--- src/rtl/trng_pkg.sv ---
// Shared TRNG datapath types and defaults (pairing FSM states, counter widths).
// Pure declarations: no latency, no flow control.
package trng_pkg;

  typedef enum logic {
    EMPTY = 1'b0,
    HALF  = 1'b1
  } vn_state_t;

  localparam int REP_CUTOFF_DEF = 32;
  localparam int CNT_W_DEF      = 8;
  localparam int RUN_W          = 8;

endpackage

--- src/rtl/von_neumann_unbiaser_if.sv ---
// Unbiaser port bundle: raw entropy/sample/flush in, unbiased bit strobe and status out.
// No handshake: the consumer must take every bit_valid strobe.
interface von_neumann_unbiaser_if
  import trng_pkg::*;
#(
  parameter int CNT_W = CNT_W_DEF
);

  logic             raw_bit;
  logic             sample_en;
  logic             flush;
  logic             bit_out;
  logic             bit_valid;
  logic [CNT_W-1:0] drop_cnt;
  logic             health_fail;

  modport master (
    output raw_bit, sample_en, flush,
    input  bit_out, bit_valid, drop_cnt, health_fail
  );

  modport slave (
    input  raw_bit, sample_en, flush,
    output bit_out, bit_valid, drop_cnt, health_fail
  );

endinterface

--- src/rtl/von_neumann_unbiaser_sync.sv ---
// bit_synchronizer: SYNC_STAGES-deep flop chain bringing an async bit into clk.
// Latency SYNC_STAGES edges; no flow control.
module bit_synchronizer #(
  parameter int SYNC_STAGES = 2
) (
  input  logic clk,
  input  logic rst_n,
  input  logic d,
  output logic q
);

  logic [SYNC_STAGES-1:0] sr;

  always_ff @(posedge clk) begin
    if (!rst_n) begin
      sr <= '0;
    end else begin
      sr <= {sr[SYNC_STAGES-2:0], d};
    end
  end

  assign q = sr[SYNC_STAGES-1];

endmodule

--- src/rtl/von_neumann_unbiaser.sv ---
// Von Neumann debiaser: pairs synchronised samples, 01->0 / 10->1, equal pairs dropped; one-cycle
// registered strobe, no backpressure. Optional repetition health test under VN_HEALTH_TEST_EN.
module von_neumann_unbiaser
  import trng_pkg::*;
#(
  parameter int SYNC_STAGES = 2,
  parameter int REP_CUTOFF  = REP_CUTOFF_DEF,
  parameter int CNT_W       = CNT_W_DEF
) (
  input  logic                   clk,
  input  logic                   rst_n,
  von_neumann_unbiaser_if.slave  vn
);

  if (SYNC_STAGES < 2) begin : g_bad_sync
    $error("SYNC_STAGES must be at least 2");
  end
  if (REP_CUTOFF < 2 || REP_CUTOFF > 255) begin : g_bad_cutoff
    $error("REP_CUTOFF must be within 2..255");
  end

  localparam logic [CNT_W-1:0] DROP_MAX = '1;

  logic             s;
  vn_state_t        state_q, state_d;
  logic             first_q, first_d;
  logic             bit_out_q, bit_out_d;
  logic             bit_valid_q, bit_valid_d;
  logic [CNT_W-1:0] drop_q, drop_d;
  logic             hold_off;

  bit_synchronizer #(.SYNC_STAGES(SYNC_STAGES)) u_sync (
    .clk   (clk),
    .rst_n (rst_n),
    .d     (vn.raw_bit),
    .q     (s)
  );

  always_comb begin
    state_d     = state_q;
    first_d     = first_q;
    bit_out_d   = bit_out_q;
    bit_valid_d = 1'b0;
    drop_d      = drop_q;
    if (vn.flush) begin
      state_d = EMPTY;
      drop_d  = '0;
    end else if (vn.sample_en) begin
      unique case (state_q)
        EMPTY: begin
          first_d = s;
          state_d = HALF;
        end
        HALF: begin
          if (s != first_q) begin
            bit_out_d   = first_q;
            bit_valid_d = !hold_off;
          end else if (drop_q != DROP_MAX) begin
            drop_d = drop_q + 1'b1;
          end
          state_d = EMPTY;
        end
      endcase
    end
  end

  always_ff @(posedge clk) begin
    if (!rst_n) begin
      state_q     <= EMPTY;
      first_q     <= 1'b0;
      bit_out_q   <= 1'b0;
      bit_valid_q <= 1'b0;
      drop_q      <= '0;
    end else begin
      state_q     <= state_d;
      first_q     <= first_d;
      bit_out_q   <= bit_out_d;
      bit_valid_q <= bit_valid_d;
      drop_q      <= drop_d;
    end
  end

`ifdef VN_HEALTH_TEST_EN
  localparam logic [RUN_W-1:0] CUTOFF  = RUN_W'(REP_CUTOFF);
  localparam logic [RUN_W-1:0] RUN_MAX = '1;

  logic [RUN_W-1:0] run_q, run_d;
  logic             last_q, last_d;
  logic             hf_q, hf_d;

  // Run length spans pair boundaries; zero means no sample seen since flush/reset.
  always_comb begin
    run_d  = run_q;
    last_d = last_q;
    hf_d   = hf_q | (run_q >= CUTOFF);
    if (vn.flush) begin
      run_d = '0;
      hf_d  = 1'b0;
    end else if (vn.sample_en) begin
      last_d = s;
      if (run_q == '0 || s != last_q) begin
        run_d = RUN_W'(1);
      end else if (run_q != RUN_MAX) begin
        run_d = run_q + 1'b1;
      end
    end
  end

  always_ff @(posedge clk) begin
    if (!rst_n) begin
      run_q  <= '0;
      last_q <= 1'b0;
      hf_q   <= 1'b0;
    end else begin
      run_q  <= run_d;
      last_q <= last_d;
      hf_q   <= hf_d;
    end
  end

  // Gate on the upcoming status so no strobe escapes on the edge the failure latches.
  assign hold_off       = hf_d;
  assign vn.health_fail = hf_q;
`else
  assign hold_off       = 1'b0;
  assign vn.health_fail = 1'b0;
`endif

  assign vn.bit_out   = bit_out_q;
  assign vn.bit_valid = bit_valid_q;
  assign vn.drop_cnt  = drop_q;

endmodule

--- src/flat_wrapper.sv ---
// flat-port wrapper written by rule: the top's interface ports become plain ports
module von_neumann_unbiaser_flat import trng_pkg::*;
#(
  parameter int SYNC_STAGES = 2,
  parameter int REP_CUTOFF  = REP_CUTOFF_DEF,
  parameter int CNT_W       = CNT_W_DEF
)
  (clk, rst_n, vn_raw_bit, vn_sample_en, vn_flush, vn_bit_out, vn_bit_valid, vn_drop_cnt, vn_health_fail);
  von_neumann_unbiaser_if #(.CNT_W(CNT_W)) vn_i ();
  input  logic clk;
  input  logic rst_n;
  input wire logic [$bits(vn_i.raw_bit)-1:0] vn_raw_bit;
  input wire logic [$bits(vn_i.sample_en)-1:0] vn_sample_en;
  input wire logic [$bits(vn_i.flush)-1:0] vn_flush;
  output wire logic [$bits(vn_i.bit_out)-1:0] vn_bit_out;
  output wire logic [$bits(vn_i.bit_valid)-1:0] vn_bit_valid;
  output wire logic [$bits(vn_i.drop_cnt)-1:0] vn_drop_cnt;
  output wire logic [$bits(vn_i.health_fail)-1:0] vn_health_fail;
  assign vn_i.raw_bit = vn_raw_bit;
  assign vn_i.sample_en = vn_sample_en;
  assign vn_i.flush = vn_flush;
  assign vn_bit_out = vn_i.bit_out;
  assign vn_bit_valid = vn_i.bit_valid;
  assign vn_drop_cnt = vn_i.drop_cnt;
  assign vn_health_fail = vn_i.health_fail;
  von_neumann_unbiaser #(.SYNC_STAGES(SYNC_STAGES), .REP_CUTOFF(REP_CUTOFF), .CNT_W(CNT_W)) u_core (.clk(clk), .rst_n(rst_n), .vn(vn_i));
endmodule
--- config.mk ---
export PLATFORM = ihp-sg13g2
export DESIGN_NAME = von_neumann_unbiaser_flat
export DESIGN_NICKNAME = d
export VERILOG_FILES = /design/src/rtl/trng_pkg.sv /design/src/rtl/von_neumann_unbiaser_if.sv /design/src/rtl/von_neumann_unbiaser_sync.sv /design/src/rtl/von_neumann_unbiaser.sv /design/src/flat_wrapper.sv
export SDC_FILE = /design/constraint.sdc
export NUM_CORES = 1
export LEC_CHECK = 0
export BUFFER_PORTS_ARGS = -buffer_cell sg13g2_buf_2
export CORE_AREA = 20 20 83 86
export DETAILED_ROUTE_END_ITERATION = 16
export DIE_AREA = 0 0 103 106
export GPL_ROUTABILITY_DRIVEN = 0
export SLEW_MARGIN = 10
export SYNTH_ARGS = -nofsm -noshare
export SYNTH_HDL_FRONTEND = slang
export SYNTH_SLANG_ARGS = --single-unit
--- constraint.sdc ---
create_clock -name clk -period 1.2 [get_ports clk]
set_input_delay 0.06 -clock clk [delete_from_list [all_inputs] [get_ports clk]]
set_output_delay 0.06 -clock clk [all_outputs]
set_load 0.05 [all_outputs]
* After elaboration in Yosys (flattened, before gate mapping)
Cells that the tools add are included.
Word-level totals: logic and storage cells 21, input bits 5, register bits 14
Operators by class: equal/unequal tests 2, muxes and demuxes 2, add/subtract/negate cells 1, bitwise logic cells 5, reduce and logical (&&, ||, !) cells 5
Operators with widths (count):
- $add 8x1->8 const B | 1
- $ne 8x8->1 const B | 1
- $reduce_and 4->1 | 2
- $not 1->1 | 5
- $reduce_or 4->1 | 1
- $reduce_and 3->1 | 1
- $pmux 1 s2 | 1
- $reduce_or 2->1 | 1
- $mux 1 | 1
- $ne 1x1->1 | 1

* Longest topological paths before layout
word-level depth 3, depth in mapped cells 4, depth with buffers taken out 4

* By module
Synthesis repeated with hierarchy kept, for this count alone.
Second synthesis, totals: cell total of the unflattened synthesis 74, area total of the unflattened synthesis 1279.2 µm²
Modules (own cells, without submodules):
- von_neumann_unbiaser | area an instance 1155.8 µm², cells each 69, times used 1
- bit_synchronizer | area an instance 123.4 µm², cells each 5, times used 1

* Worst setup path after synthesis
No wires, ideal clock.
kind register -> register, start point register u_core.drop_q[0] (netlist: u_core.vn.drop_cnt[0]), end point register u_core.drop_q[6] (netlist: u_core.vn.drop_cnt[6]), stages on the path, launching flop included 5, slack 118 ps, setup time 120 ps, buffers on the path 0, arrival time 963 ps, required time 1080 ps, path through dfrbpq_1 > nand4_1 > nor4_2 > nand3_1 > nor2b_1
Between the ends: longest elaborated chain between the ends 2
RTL lines:
- start, declared | RTL line von_neumann_unbiaser.sv:29 | logic [CNT_W-1:0] drop_q, drop_d;
- start signal, assigned | RTL line von_neumann_unbiaser.sv:79 | drop_q <= drop_d;
- branches (longest 2 deep; another with $add 8x1->8)
Several ways; the timed one is not identified. A chain may end at the register's enable or synchronous reset.

* Worst setup path after layout
Same ends and word-level chain as after synthesis.

==> summary.md <==
| Metric | Value |
|---|---|
| Sequential share of power | `78.4%` |
| Synthesized instance count | `71` |
| Worst vdd ir | `2.20 mV` |
| Sw Share | `14.3%` |
| CTS buffer count | `3` |
| Synth cell types | `22` |
| Leak | `148 nW` |
| Final worst path period share | `83.7%` |
| # resized after CTS | `0` |
| Seq/Total Area, Yosys | `56.3%` |
| CP startpoint kind | `flop` |
| DR vias | `510` |
| Commonest cells after routing, fill and taps aside | `buf_2 (17), dfrbpq_1 (14), tiehi (14), a21oi_1 (7)` |
| Die width | `103 µm` |
| End-of-flow core utilization | `38.7%` |
| Crit-path slowest cell | `dfrbpq_1` |
| Max Clock Freq | `0.995 GHz` |
| 1st-iter DRT viols | `23` |
| Die area | `10900 µm²` |
| Antenna-violating nets left | `0` |
| Power per cell area | `553 nW/µm²` |
| Share of layout cells above drive strength 1 | `21.0%` |
| Num ports | `16` |
| Grt ovf | `0` |
| Setup Skew | `0.000815 ns` |
| DR pass1 iterations | `4` |
| Clock power frac | `17.4%` |
| Worst slew pin tran | `0.257 ns` |
| Slew HR | `89.7%` |
| CTS tree | `done` |
| WP data required | `1.27 ns` |
| Period minus WS final | `1.00 ns` |
| Die Ht | `106 µm` |
| Run status | `completed` |
| Final setup fails | `0` |
| Antenna violations before repair | `0` |
| I/O Buffers | `14` |
| CTS Hold Buffers Added | `0` |
| RSZ-0062 raised after global routing | `false` |
| Synth warnings | `1` |
| Buffers & Inverters on Critical Path | `0` |
| TAP cells | `0` |
| Highest net fanout along the worst path | `6` |
| Avg Inst Size Synth | `17.1 µm²` |
| Cell row count | `16` |
| Overall global routing resource usage | `2.80%` |
| Most common cell after layout, fill and taps aside | `buf_2` |
| DRC | `0` |
| Ys flop type | `dfrbpq_1` |
| Combinational power share | `4.2%` |
| First-pass GRT wire length | `3.30 mm` |
| Post-CTS setup buffers | `0` |
| Final nets | `107` |
| Pins over their fanout limit | `0` |
| Kind of critical path | `flop to flop` |
| # H-tree levels | `1` |
| Critical path arrival | `1.07 ns` |
| Initial core utilization | `32.3%` |
| CTS root buf | `buf_2` |
| Internal | `0.691 mW` |
| Layout area overhead | `19.8%` |
| Core area | `3770 µm²` |
| Worst setup EP type | `flop` |
| Psw | `0.116 mW` |
| Hpwl dp | `1.58 mm` |
| Number of max-cap violations | `0` |
| CP Cell Sequence | `nand4_1, nor4_2, nand3_1, nor2b_1` |
| Clk sinks | `14` |
| CTS clk-pin slew, worst paths | `0.08 ns` |
| Worst-skew pair later-pin latency | `0.17 ns` |
| Synthesized flop and latch total | `14` |
| Vias in the first global route | `562` |
| Vias per cell | `5.10` |
| CTS Buffer Depth | `2` |
| Final TNS setup | `0 ns` |
| Max incr delay on CP | `0.26 ns` |
| Ant. Diodes | `0` |
| Post-Synthesis Cell Area | `1220 µm²` |
| CP delay by family, top | `simple AND/OR/NAND/NOR gates` |
| Worst Hold Class | `input pin to flop` |
| WL final | `1.99 mm` |
| Max Transition Viols Final | `0` |
| Largest net degree at the start of global routing | `8` |
| Hold Violations, Final | `0` |
| Non-filler cells in the finished layout | `100` |
| Fillers | `247` |
| Routed length per instance | `19.9 µm` |
| Dpl cells | `97` |
## worst paths after layout
kind | from | endpoint | slack, ns | cells after the start
min | vn_raw_bit | u_core.u_sync.sr[0] | 0.04 | 2
max reg2reg | u_core.vn.drop_cnt[0] | u_core.vn.drop_cnt[6] | 0.20 | 4
max | u_core.vn.drop_cnt[0] | u_core.vn.drop_cnt[6] | 0.20 | 4
min reg2reg | u_core.u_sync.sr[0] | u_core.u_sync.sr[1] | 0.28 | 1
## cells by family (layout without fill, tap and decap cells)
logic type	after synthesis	after routing	synth area share, %
xor gates and xnor gates	2	2	2.38
and+or+nand+nor	32	32	24.9
DFF	14	14	56.3
muxes	1	1	1.49
AOI/OAI and AO/OA	14	14	10.9
buffers and inverters	6	22	2.83
other	2	15	1.19
## worst reg2reg max path, stage by stage (launching register included)
cell and delay [ns]:
dfrbpq_1 0.26, nand4_1 0.23, nor4_2 0.21, nand3_1 0.12
nor2b_1 0.08
## cell type report
cell class | count | area, µm² | share of cell area (%)
flip-flops and latches | 14 | 686 | 47.0
tie cells | 15 | 109 | 7.46
clock buffers | 3 | 27.2 | 1.87
inverters | 5 | 27.2 | 1.87
repair buffers | 14 | 127 | 8.71
multi-input cells | 49 | 483 | 33.1
## state kept, by name (all words and copies together), names as in the netlist
register and flops:
u_core.vn.bit_out 1, u_core.first_q 1, u_core.vn.bit_valid 1, u_core.u_sync.sr 2, u_core.vn.drop_cnt 8, u_core.state_q 1
## power groups by stage
stage	Clock, mW	Sequential, mW	Combinational [mW]
3_3_place_gp	0	0.647	0.0327
5_1_grt	0.161	0.631	0.0381
6_report	0.140	0.633	0.0339
4_1_cts	0.147	0.632	0.0336
2_1_floorplan	0	0.647	0.0223
3_5_place_dp	0	0.647	0.0335
## cell usage after synthesis, types with 2 or more instances
cell type	instances	area [µm²]
a21oi_1	7	63.5
and2_1	4	36.3
nor3_2	2	32.7
nor3_1	6	54.4
nor2b_1	4	36.3
nand2b_1	2	18.1
nand2_1	6	43.5
nor2_1	4	29.0
inv_1	5	27.2
o21ai_1	6	54.4
dfrbpq_1	14	686
## stage by stage
step | power (mW) | cell area (µm²) | hold WS (ns) | setup WS (ns)
3_5_place_dp | 0.680 | 1430 | 0.227 | 0.217
5_1_grt | 0.830 | 1460 | 0.0277 | 0.0939
2_1_floorplan | 0.669 | 1310 | 0.147 | 0.118
4_1_cts | 0.812 | 1460 | 0.0304 | 0.197
6_report | 0.807 | 1460 | 0.0402 | 0.195
3_3_place_gp | 0.679 | 1430 | 0.217 | 0.227
## layer usage
metal	part of all wire, %	track usage, %	vias up	routed length [µm]
Metal5	0	0	-	0
Metal4	0.15	0	0	3
Metal3	47	4.58	2	943
Metal2	52	6.99	215	1040
Metal1	-	-	293	-
(Power assumes the default switching activity.)
